## config.mk

```make
export PLATFORM = asap7
export DESIGN_NAME = pemstat_rxseq
export DESIGN_NICKNAME = d
export VERILOG_FILES = /design/src/rtl/pemstat_rxseq.sv
export SDC_FILE = /design/constraint.sdc
export NUM_CORES = 1
export LEC_CHECK = 0
export BUFFER_PORTS_ARGS = -buffer_cell BUFx2_ASAP7_75t_R
export CAP_MARGIN = 15
export CORE_UTILIZATION = 35
export CORNER = TC
export CTS_CLUSTER_SIZE = 14
export DETAILED_ROUTE_END_ITERATION = 7
export GPL_ROUTABILITY_DRIVEN = 0
export GPL_TIMING_DRIVEN = 0
export SLEW_MARGIN = 25
export SYNTH_ARGS = -nofsm -noshare
export SYNTH_HDL_FRONTEND = slang
export SYNTH_SLANG_ARGS = --single-unit
```

## constraint.sdc

```tcl
# times in ps, capacitances in fF
create_clock -name clk -period 440 [get_ports clk]
set_clock_uncertainty 15 [all_clocks]
set_input_delay 22 -clock clk [delete_from_list [all_inputs] [get_ports clk]]
set_output_delay 22 -clock clk [all_outputs]
set_load 1 [all_outputs]
```

## src/rtl/pemstat_rxseq.sv

```systemverilog
// Receive-statistics sequencer: buffers per-frame status vectors and serialises them into counter updates.
// Optional size-bin updates are built when PEMSTAT_RXSEQ_SIZEBIN_EN is defined.
module pemstat_rxseq #(
    parameter int DLY        = 1,
    parameter int FIFO_DEPTH = 4
) (
    input  logic        clk,
    input  logic        rst_n,
    input  logic        sv_valid,
    input  logic [15:0] sv_len,
    input  logic [5:0]  sv_flags,
    input  logic        stat_hold,
    input  logic        stat_clr,
    output logic        inc_en,
    output logic [3:0]  inc_sel,
    output logic [15:0] inc_val,
    output logic        drop_pulse,
    output logic [7:0]  drop_cnt,
    output logic        busy
);

    localparam int AW = $clog2(FIFO_DEPTH);
    localparam int CW = AW + 1;
    localparam logic [CW-1:0] DEPTH_C = CW'(FIFO_DEPTH);

    generate
        if (FIFO_DEPTH < 2 || FIFO_DEPTH > 16 || (FIFO_DEPTH & (FIFO_DEPTH - 1)) != 0 || DLY < 0) begin : g_bad_param
            $error("pemstat_rxseq: FIFO_DEPTH must be a power of 2 in 2..16");
        end
    endgenerate

`ifdef PEMSTAT_RXSEQ_SIZEBIN_EN
    typedef enum logic [2:0] {S_IDLE, S_BYTES, S_FRAMES, S_FLAGS, S_BIN} state_t;

    // 64 exactly is its own bin; everything above 1023 shares the last one.
    function automatic logic [2:0] size_bin(input logic [15:0] len);
        if (|len[15:10])  return 3'd5;
        else if (len[9])  return 3'd4;
        else if (len[8])  return 3'd3;
        else if (len[7])  return 3'd2;
        else              return (len[5:0] == 6'd0) ? 3'd0 : 3'd1;
    endfunction
`else
    typedef enum logic [2:0] {S_IDLE, S_BYTES, S_FRAMES, S_FLAGS} state_t;
`endif

    logic [21:0]    mem [FIFO_DEPTH];
    logic [AW-1:0]  wr_ptr_reg, rd_ptr_reg;
    logic [CW-1:0]  count_reg, count_next;
    state_t         state_reg, state_next;
    logic [15:0]    len_reg, len_next;
    logic [5:0]     pend_reg, pend_next;
    logic           fifo_full, push, drop, pop, seq_done, to_tail;
    logic           issue_en;
    logic [3:0]     issue_sel;
    logic [15:0]    issue_val;
    logic [2:0]     flag_idx;

    assign fifo_full  = (count_reg == DEPTH_C);
    assign push       = sv_valid && !fifo_full;
    assign drop       = sv_valid && fifo_full;
    assign count_next = count_reg + CW'(push) - CW'(pop);

    always_comb begin
        flag_idx = 3'd0;
        for (int i = 5; i >= 0; i--)
            if (pend_reg[i]) flag_idx = 3'(i);
    end

    always_comb begin
        state_next = state_reg;
        len_next   = len_reg;
        pend_next  = pend_reg;
        pop        = 1'b0;
        seq_done   = 1'b0;
        to_tail    = 1'b0;
        issue_en   = 1'b0;
        issue_sel  = inc_sel;
        issue_val  = 16'd0;
        case (state_reg)
            S_IDLE: seq_done = 1'b1;
            S_BYTES: begin
                issue_en   = 1'b1;
                issue_sel  = 4'd0;
                issue_val  = len_reg;
                state_next = S_FRAMES;
            end
            S_FRAMES: begin
                issue_en  = 1'b1;
                issue_sel = 4'd1;
                issue_val = 16'd1;
                if (|pend_reg) state_next = S_FLAGS;
                else           to_tail    = 1'b1;
            end
            S_FLAGS: begin
                issue_en  = 1'b1;
                issue_sel = 4'd2 + {1'b0, flag_idx};
                issue_val = 16'd1;
                pend_next = pend_reg & (pend_reg - 6'd1);
                if (pend_next == 6'd0) to_tail = 1'b1;
            end
`ifdef PEMSTAT_RXSEQ_SIZEBIN_EN
            S_BIN: begin
                issue_en  = 1'b1;
                issue_sel = 4'd8 + {1'b0, size_bin(len_reg)};
                issue_val = 16'd1;
                seq_done  = 1'b1;
            end
`endif
            default: state_next = S_IDLE;
        endcase

        if (to_tail) begin
`ifdef PEMSTAT_RXSEQ_SIZEBIN_EN
            if (|len_reg[15:6]) state_next = S_BIN;
            else                seq_done   = 1'b1;
`else
            seq_done = 1'b1;
`endif
        end

        // Chain straight into the next queued vector so bursts sequence without idle gaps.
        if (seq_done) begin
            if (count_reg != '0) begin
                pop        = 1'b1;
                len_next   = mem[rd_ptr_reg][15:0];
                pend_next  = mem[rd_ptr_reg][21:16];
                state_next = S_BYTES;
            end else begin
                state_next = S_IDLE;
            end
        end

        if (stat_hold) begin
            state_next = state_reg;
            len_next   = len_reg;
            pend_next  = pend_reg;
            pop        = 1'b0;
            issue_en   = 1'b0;
            issue_sel  = inc_sel;
            issue_val  = 16'd0;
        end
    end

    always_ff @(posedge clk) begin
        if (push && !stat_clr) mem[wr_ptr_reg] <= {sv_flags, sv_len};
    end

    always_ff @(posedge clk or negedge rst_n) begin
        if (!rst_n) begin
            state_reg  <= S_IDLE;
            len_reg    <= 16'd0;
            pend_reg   <= 6'd0;
            wr_ptr_reg <= '0;
            rd_ptr_reg <= '0;
            count_reg  <= '0;
            inc_en     <= 1'b0;
            inc_sel    <= 4'd0;
            inc_val    <= 16'd0;
            drop_pulse <= 1'b0;
            drop_cnt   <= 8'd0;
            busy       <= 1'b0;
        end else if (stat_clr) begin
            state_reg  <= S_IDLE;
            pend_reg   <= 6'd0;
            wr_ptr_reg <= '0;
            rd_ptr_reg <= '0;
            count_reg  <= '0;
            inc_en     <= 1'b0;
            inc_val    <= 16'd0;
            drop_pulse <= 1'b0;
            drop_cnt   <= 8'd0;
            busy       <= 1'b0;
        end else begin
            state_reg  <= state_next;
            len_reg    <= len_next;
            pend_reg   <= pend_next;
            count_reg  <= count_next;
            if (push) wr_ptr_reg <= wr_ptr_reg + 1'b1;
            if (pop)  rd_ptr_reg <= rd_ptr_reg + 1'b1;
            inc_en     <= issue_en;
            inc_sel    <= issue_sel;
            inc_val    <= issue_val;
            drop_pulse <= drop;
            if (drop && drop_cnt != 8'hFF) drop_cnt <= drop_cnt + 8'd1;
            busy       <= (count_next != '0) || (state_next != S_IDLE);
        end
    end

endmodule
```

==> results.md, run 1 <==
- Run status: completed
- Max-Cap Viols: 0
- Synth top area share: 25.5%
- Hold Crit Class: in2reg
- Netlist cell types: 32
- Overflow after GRT: 0
- Standard-cell rows: 62
- Count leader, synth: AO21x1
- Vias: 7142
- P_int: 1.35 mW
- Top routing layer used: M5
- Total Routing Usage GR: 7.02%
- H-Tree Depth: 4
- Share of layout cells above drive strength 1: 36.9%
- Num CTS Buffers: 17
- Setup TNS: 0 ps
- Hold_ws: 2.91 ps
- WP data arrival: 499 ps
- Net Sw Frac: 30.9%
- Place WS: -58.9 ps
- Final WL: 2040 um
- Combinational power share: 37.4%
- M3 wire length: 975 um
- Part of the power in registers: 40.0%
- Core ar.: 283 um2
- Max Root-Sink Buffers: 2
- Drt initial violations: 143
- Switch Pwr: 0.603 mW
- Clock tree from TritonCTS: done
- Synth warn: 1
- Startpoint Class: register
- Clock sink count: 150
- Max FO, Critical Path: 6
- Final Slew Violations: 0
- Critical path type: reg2reg
- I/O Buffers: 55
- Final Setup Violations: 0
- Final net count: 1039
- Non-filler cells, final: 1148
- Power Density: 15300 nW/um2
- Mapped cell area: 101 um2
- M2 Wirelength: 892 um
- Ys flop type: DFFHQNx1
- Power consumption: 1.95 mW
- Tmin final: 438 ps
- Synth Register Bits: 150
- Synth Instances: 737
- Seq/Total Area, Yosys: 48.9%
- Clock Power Share: 22.6%
- RSZ-0062 raised after global routing: yes
- Max Fclk: 2290 MHz
- Layout Utilization: 45.1%
- Req. time, crit path: 501 ps
- Post-placement cell count: 977
- Mean area per synthesized cell: 0.136 um2
- DR WL/cell: 1.78 um
- Io pins: 58
- Final period util: 99.4%
- Post-DRT Antenna Nets: 0
- Hold Fails Final Rpt: 0
- Worst VDD drop: 3520 uV
- Post-placement cell area: 111 um2
- First-pass GRT wire length: 3230 um
- Fin worst setup slack: 2.49 ps
- Clock Root Buffer: BUFx4
- Max reg flops: 88
- Worst slew pin tran: 113 ps
- DRC Markers: 0
- Via/cell ratio: 6.22
- Largest net degree at the start of global routing: 63
- Max_slew headroom: 64.7%
- Die Wd: 18.9 um
- Die footprint: 359 um2
- Number of global-route vias before repair: 6430
- Pleak: 105 nW
- Ant diodes: 0
- Endpoint class of the critical path: register
- Synth top area cells: DFFHQNx1 26%, DFFASRHQNx1 23%, AO21x1 11%
- Synth area leader: DFFHQNx1
- Fin area: 128 um2
- Post-synth ARST share: 41.3%
- Commonest cells in the netlist: 123 x AO21x1, 107 x NOR2x1, 88 x DFFHQNx1
- Pre-antenna DRT Iters: 4
- Area Growth Syn to Fin: 27.0%
- Reg clk slew, reported paths: 16 ps
- Worst-skew pair later-pin latency: 87 ps
- Die Ht: 18.9 um
- Post-DP HPWL: 1350 um
- M4 Wirelength: 125 um
- Starting Density: 35.5%
==> cells by family after synthesis <==
logic type | synth area share, %
other cells | 0.0870
flops | 48.9
buf+inv | 6.99
fa+ha+maj | 0.203
compound gates | 21.5
xor+xnor | 1.12
simple gates | 21.2
==> routing by layer <==
metal | vias up | global-route usage (%)
M7 | - | 0
M6 | 0 | 0
M5 | 0 | 2.10
M4 | 44 | 1.72
M3 | 302 | 13.5
M2 | 3890 | 17.1
M1 | 2906 | -
==> path summary, 6_finish.rpt <==
check                             from     endpoint  slack [ps]  cells past startpoint
setup reg to reg           pend_reg[5]         busy           2                     11
setup / recovery           pend_reg[5]         busy           2                     11
max in group asynchronous        rst_n  pend_reg[3]         360                      6
hold reg to reg             len_reg[1]   inc_val[1]          40                      1
hold / removal               stat_hold   inc_val[0]           3                      5
min in group asynchronous        rst_n   inc_val[7]           4                      6
==> power groups by stage <==
stage / combinational (mW) / sequential, mW / clock, mW
finish: 0.730 / 0.782 / 0.441
global route: 0.768 / 0.792 / 0.458
CTS: 0.714 / 0.784 / 0.445
detailed placement: 0.643 / 0.795 / 0
global placement: 0.642 / 0.795 / 0
floorplan: 0.566 / 0.782 / 0
==> cell usage in the layout (no fill, tap or decap), types with 18 or more instances in the layout <==
cell / n
NOR2x1: 106
OA211x2: 24
OAI21x1: 27
BUFx10: 18
OR2x2: 25
NAND2x1: 48
INVx1: 74
BUFx3: 20
AND3x1: 19
TIEHIx1: 62
BUFx2: 216
DFFASRHQNx1: 62
DFFHQNx1: 88
OA21x2: 31
AO21x1: 123
==> cell type report <==
type                       instances  area, um2
buffer                            46       3.79
multi-input combinational        465       44.4
clock inverter                     8      0.598
clock buffer                      24       5.60
fill                            1493        155
inverter                          74       3.25
sequential                       150       49.2
tie                               63       2.76
timing repair buffer             194       14.5
tap                              124       3.62
==> timing repair <==
item	4_1_cts	5_1_grt
setup buffers	9	8
endpoints found under the setup margin	3	1
pin swaps	2	7
hold buffers	121	1
endpoints found under the hold margin	167	3
==> critical path: stages, from the launching register on <==
cell         delay [ps]
DFFASRHQNx1          75
AND5x1               48
AND5x1               40
AOI211x1             21
NOR2x2               19
XNOR2x2              37
AND2x4               19
FAx1                 25
XNOR2x2              34
XNOR2x2              36
AO21x1               20
OR4x1                38
Power figures use the tool's default switching activity.
==> inputs of run 2 (changes only) <==
Settings changed: CTS_BUF_LIST set to BUFx8_ASAP7_75t_R.
Clock period 440 ps to 480 ps, I/O delays scaled along.
==> results.md, run 2 (synthesis gave the netlist of run 1 again) <==
- Clock sink count: 150 (unchanged)
- Power consumption: 1.62 mW (-17%)
- Req. time, crit path: 522 ps (+20 ps)
- M3 wire length: 964 um (-1.1%)
- Pleak: 94.3 nW (-10%)
- Worst VDD drop: 3200 uV (-9.0%)
- Num CTS Buffers: 17 (unchanged)
- Tmin final: 463 ps (+25.7 ps)
- Max Fclk: 2160 MHz (-5.6%)
- Worst slew pin tran: 144 ps (+31.4 ps)
- Io pins: 58 (unchanged)
- Final period util: 96.5% (-2.9 points)
- Drt initial violations: 193 (+35%)
- Final Slew Violations: 0 (unchanged)
- Final net count: 959 (-7.7%)
- Die footprint: 359 um2 (unchanged)
- Ant diodes: 0 (unchanged)
- Number of global-route vias before repair: 6163 (-4.2%)
- Standard-cell rows: 62 (unchanged)
- Clock Root Buffer: BUFx8
- DR WL/cell: 1.87 um (+4.9%)
- Largest net degree at the start of global routing: 34 (-46%)
- Final WL: 1990 um (-2.4%)
- Starting Density: 35.5% (unchanged)
- Via/cell ratio: 6.29 (+1.1%)
- Hold Fails Final Rpt: 0 (unchanged)
- Area Growth Syn to Fin: 19.2%
- Max Root-Sink Buffers: 2 (unchanged)
- Core ar.: 283 um2 (unchanged)
- Hold_ws: 3.00 ps (+0.0870 ps)
- Run status: completed
- Setup TNS: 0 ps (unchanged)
- Total Routing Usage GR: 6.92% (-0.098 points)
- Share of layout cells above drive strength 1: 31.5% (-5.5 points)
- Max-Cap Viols: 0 (unchanged)
- Critical path type: reg2reg
- Fin worst setup slack: 16.8 ps (+14.3 ps)
- Place WS: -22.2 ps (+36.7 ps)
- CP peak stage delay: 59 ps (-15 ps)
- Crit-path cells: BUFx6f -> AND5x1 -> AND5x1 -> AOI211x1 -> BUFx6f -> NOR2x2 -> XNOR2x2 -> AND2x2 -> FAx1 -> XNOR2x2 -> XNOR2x2 -> AO21x1 -> OR4x1
- WP data arrival: 505 ps (+6 ps)
- CP delay by family, top: simple AND/OR/NAND/NOR gates
- Max reg flops: 88 (unchanged)
- Max FO, Critical Path: 10 (+4)
- RSZ-0062 raised after global routing: no
- Die Wd: 18.9 um (unchanged)
- Endpoint class of the critical path: register
- Vias: 6720 (-5.9%)
- Most common cell on crit path: XNOR2x2
- Post-DRT Antenna Nets: 0 (unchanged)
- Die Ht: 18.9 um (unchanged)
- Post-DP HPWL: 1360 um (+0.63%)
- Overflow after GRT: 0 (unchanged)
- I/O Buffers: 55 (unchanged)
- Post-placement cell area: 111 um2 (about the same)
- M2 Wirelength: 867 um (-2.8%)
- Commonest non-fill, non-tap cell in the layout: BUFx2
- H-Tree Depth: 4 (unchanged)
- M4 Wirelength: 119 um (-4.8%)
- Startpoint Class: register
- Reg clk slew, reported paths: 18 ps (+3 ps)
- Buf/Inv on CP: 2 (+2)
- Crit-path slowest cell: DFFASRHQNx1
- Worst-skew pair later-pin latency: 64 ps (-23 ps)
- Max_slew headroom: 54.9% (-9.8 points)
- Pre-antenna DRT Iters: 4 (unchanged)
- DRC Markers: 0 (unchanged)
- Final Setup Violations: 0 (unchanged)
- Power Density: 13500 nW/um2 (-11%)
- Fin area: 120 um2 (-6.1%)
- Clock tree from TritonCTS: done
- Most frequent cells in the layout: 146 x BUFx2, 123 x AO21x1, 106 x NOR2x1
- Hold Crit Class: in2reg
- First-pass GRT wire length: 3170 um (-1.9%)
[run 2: cell count changes in the layout (fill, tap and decap cells not counted), moves of 4 or more]
cell / previous run / this run
BUFx2: 216 / 146
BUFx10: 18 / 0
BUFx8: 1 / 17
BUFx3: 20 / 9
INVx5: 0 / 6
BUFx24: 4 / 0
[run 2: worst paths after layout]
kind	start	to	slack, ps	cells after the start
min reg2reg	len_reg[1]	inc_val[1]	42	1
max	pend_reg[3]	busy	17	13
max in group asynchronous	rst_n	drop_cnt[6]	335	5
min	sv_len[7]	mem[2][7]	3	4
max reg2reg	pend_reg[3]	busy	17	13
min in group asynchronous	rst_n	wr_ptr_reg[1]	4	4
[run 2: cell type report]
| class | instances | area, um2 |
|---|---|---|
| Clock buffer | 17 | 2.97 |
| Multi-Input combinational cell | 465 | 44.3 |
| Inverter | 74 | 3.24 |
| Sequential cell | 150 | 49.2 |
| Fill cell | 1514 | 163 |
| Buffer | 46 | 3.79 |
| Tie cell | 63 | 2.76 |
| Clock inverter | 15 | 1.55 |
| Timing Repair Buffer | 114 | 8.49 |
| Tap cell | 124 | 3.62 |
[run 2: what timing repair did]
item	4_1_cts	5_1_grt
hold buffers	52	0
setup endpoints to repair	1	1
gates resized for setup	1	0
pin swaps	1	1
hold endpoints to repair	154	0
setup buffers	3	4
[run 2: report_power, final]
part / internal, mW / switching, mW / total (mW) / leakage, nW
clock network: 0.136 / 0.154 / 0.290 / 5.63
logic: 0.350 / 0.267 / 0.617 / 58.9
registers: 0.594 / 0.122 / 0.716 / 29.8
[run 2: tightest hold or removal path, delay by kind of cell]
family,cells,cell delay (ps)
AOI/OAI and AO/OA,1,21
buffers and inverters,3,52
[run 2: per-layer routing]
| layer | track usage, % | vias to the layer above | share of wire, % |
|---|---|---|---|
| M4 | 1.74 | 40 | 6.0 |
| M2 | 16.9 | 3690 | 44 |
| M7 | 0 | - | 0 |
| M3 | 13.6 | 244 | 48 |
| M1 | - | 2746 | - |
| M6 | 0 | 0 | 0 |
| M5 | 1.60 | 0 | 2.0 |
[run 2: stage by stage]
| stage | util, % | cells |
|---|---|---|
| 2_1_floorplan | - | 798 |
| 3_3_place_gp | 39.2 | 977 |
| 3_5_place_dp | 39.2 | 977 |
| 4_1_cts | 42.2 | 1064 |
| 5_1_grt | 42.4 | 1068 |
| 6_report | 42.4 | 1068 |
==> inputs of run 3 (changes only) <==
Clock period 480 ps to 370 ps, I/O delays scaled along.
==> results.md, run 3 (synthesis gave the netlist of run 1 again) <==
- Critical path type: reg2reg
- Number of global-route vias before repair: 6541 (+6.1%)
- M4 Wirelength: 121 um (+1.7%)
- Hold Fails Final Rpt: 0 (unchanged)
- Max-Cap Viols: 0 (unchanged)
- DRC Markers: 0 (unchanged)
- R2R depth: 12 (-1)
- Total Routing Usage GR: 7.05% (+0.13 points)
- Worst slew pin tran: 118 ps (-26.0 ps)
- Run status: complete, but fails checks
- Final period util: 117% (+20 points)
- M3 wire length: 977 um (+1.3%)
- Die Ht: 18.9 um (unchanged)
- Max_slew headroom: 63.0% (+8.1 points)
- Vias: 6972 (+3.8%)
- Die footprint: 359 um2 (unchanged)
- Area Growth Syn to Fin: 23.2%
- Clock sink count: 150 (unchanged)
- Endpoint class of the critical path: register
- Final Slew Violations: 0 (unchanged)
- Post-DRT Antenna Nets: 0 (unchanged)
- Power consumption: 2.16 mW (+33%)
- Tmin final: 432 ps (-30.9 ps)
- RSZ-0062 raised after global routing: yes
- Share of layout cells above drive strength 1: 35.2% (+3.7 points)
- Drt initial violations: 115 (-40%)
- DR WL/cell: 1.80 um (-3.6%)
- Via/cell ratio: 6.23 (-0.98%)
- Ant diodes: 0 (unchanged)
- Failing checks: setup timing
- H-Tree Depth: 4 (unchanged)
- Fin area: 124 um2 (+3.3%)
- Worst VDD drop: 4410 uV (+38%)
- Max Fclk: 2310 MHz (+7.1%)
- Filler instances: 1504 (-0.66%)
- Starting Density: 35.5% (unchanged)
- Final net count: 1010 (+5.3%)
- Max Root-Sink Buffers: 2 (unchanged)
- Layout Utilization: 43.8% (+1.4 points)
- Max reg flops: 88 (unchanged)
- Final WL: 2010 um (+1.0%)
- Post-DP HPWL: 1360 um (about the same)
- Largest net degree at the start of global routing: 63 (+85%)
- Die Wd: 18.9 um (unchanged)
- Clock tree from TritonCTS: done
- Clock Root Buffer: BUFx8
- Overflow after GRT: 0 (unchanged)
- I/O Buffers: 55 (unchanged)
- Reg clk slew, reported paths: 17 ps (-2 ps)
- Core ar.: 283 um2 (unchanged)
- WP data arrival: 474 ps (-31 ps)
- Num CTS Buffers: 17 (unchanged)
- Final Setup Violations: 3 (+3)
- Startpoint Class: register
- Pre-antenna DRT Iters: 4 (unchanged)
- First-pass GRT wire length: 3220 um (+1.7%)
- Max FO, Critical Path: 4 (-6)
- Io pins: 58 (unchanged)
- Commonest non-fill, non-tap cell in the layout: BUFx2
- Place WS: -131 ps (-108 ps)
- M2 Wirelength: 868 um (+0.12%)
- Setup TNS: -117 ps (-117 ps)
- Req. time, crit path: 412 ps (-110 ps)
- Hold Crit Class: in2reg
- Pleak: 99.6 nW (+5.6%)
- Fin worst setup slack: -62.3 ps (-79.1 ps)
- WHS Path Cells: 4 (unchanged)
- Worst-skew pair later-pin latency: 64 ps (about the same)
- Most frequent cells in the layout: 183 x BUFx2, 123 x AO21x1, 106 x NOR2x1
- Power Density: 17400 nW/um2 (+29%)
- Post-placement cell area: 111 um2 (about the same)
- Standard-cell rows: 62 (unchanged)
[run 3: changes by cell type in the layout (fill, tap and decap cells not counted), moves of 3 or more]
cell   change
BUFx2     +37
BUFx3     +13
INVx5      -4
INVx2      +3
[run 3: worst paths after layout]
path / startpoint / to / slack [ps]
worst max-delay path: pend_reg[4] / busy / -62
worst min-delay path: sv_flags[5] / mem[2][21] / 3
worst max register to register: pend_reg[4] / busy / -62
worst min register to register: len_reg[2] / inc_val[2] / 41
max in group asynchronous: rst_n / pend_reg[2] / 291
min in group asynchronous: rst_n / inc_val[9] / 5
[run 3: timing repair]
action,4_1_cts,5_1_grt
hold buffers,87,3
cloned,0,0
endpoints found under the setup margin,17,21
hold endpoints to repair,155,7
pin swaps,9,1
setup buffers,15,5
[run 3: where the power goes]
group	switching [mW]	internal, mW	leakage, nW
sequential	0.154	0.772	29.8
combinational	0.368	0.506	64.6
clock	0.186	0.171	5.26
total	0.708	1.45	99.6
[run 3: layout make-up]
type | instances | area, um2 | area share, %
clock buffers | 17 | 2.97 | 2.40
multi-input cells | 465 | 44.5 | 36.0
clock inverters | 15 | 1.12 | 0.907
inverters | 74 | 3.27 | 2.64
plain buffers | 46 | 3.91 | 3.16
repair buffers | 165 | 12.5 | 10.1
tie cells | 63 | 2.76 | 2.23
well taps | 124 | 3.62 | 2.92
flip-flops and latches | 150 | 49.2 | 39.7
[run 3: through the flow]
stage,hold slack (ps),cells
floorplan,-17.7,798
global placement,33.7,977
detailed placement,33.4,977
CTS,0.0957,1111
global route,1.47,1119
finish,3.44,1119
[run 3: critical path, cell delays in order (launching register included)]
cell and delay [ps]:
DFFASRHQNx1 70, BUFx3 27, AND3x2 34, AO21x1 20, AOI211x1 31, NOR2x2 19, XNOR2x2 38, AND2x4 19
FAx1 23, XNOR2x2 42, XNOR2x2 28, AO21x1 21, OR4x1 37
[run 3: per-layer routing]
layer,up-vias,part of all wire (%),GRT usage [%]
M3,255,49,14.1
M5,0,2.2,1.91
M7,-,0,0
M4,42,6.0,1.86
M6,0,0,0
M2,3827,43,16.5
M1,2848,-,-
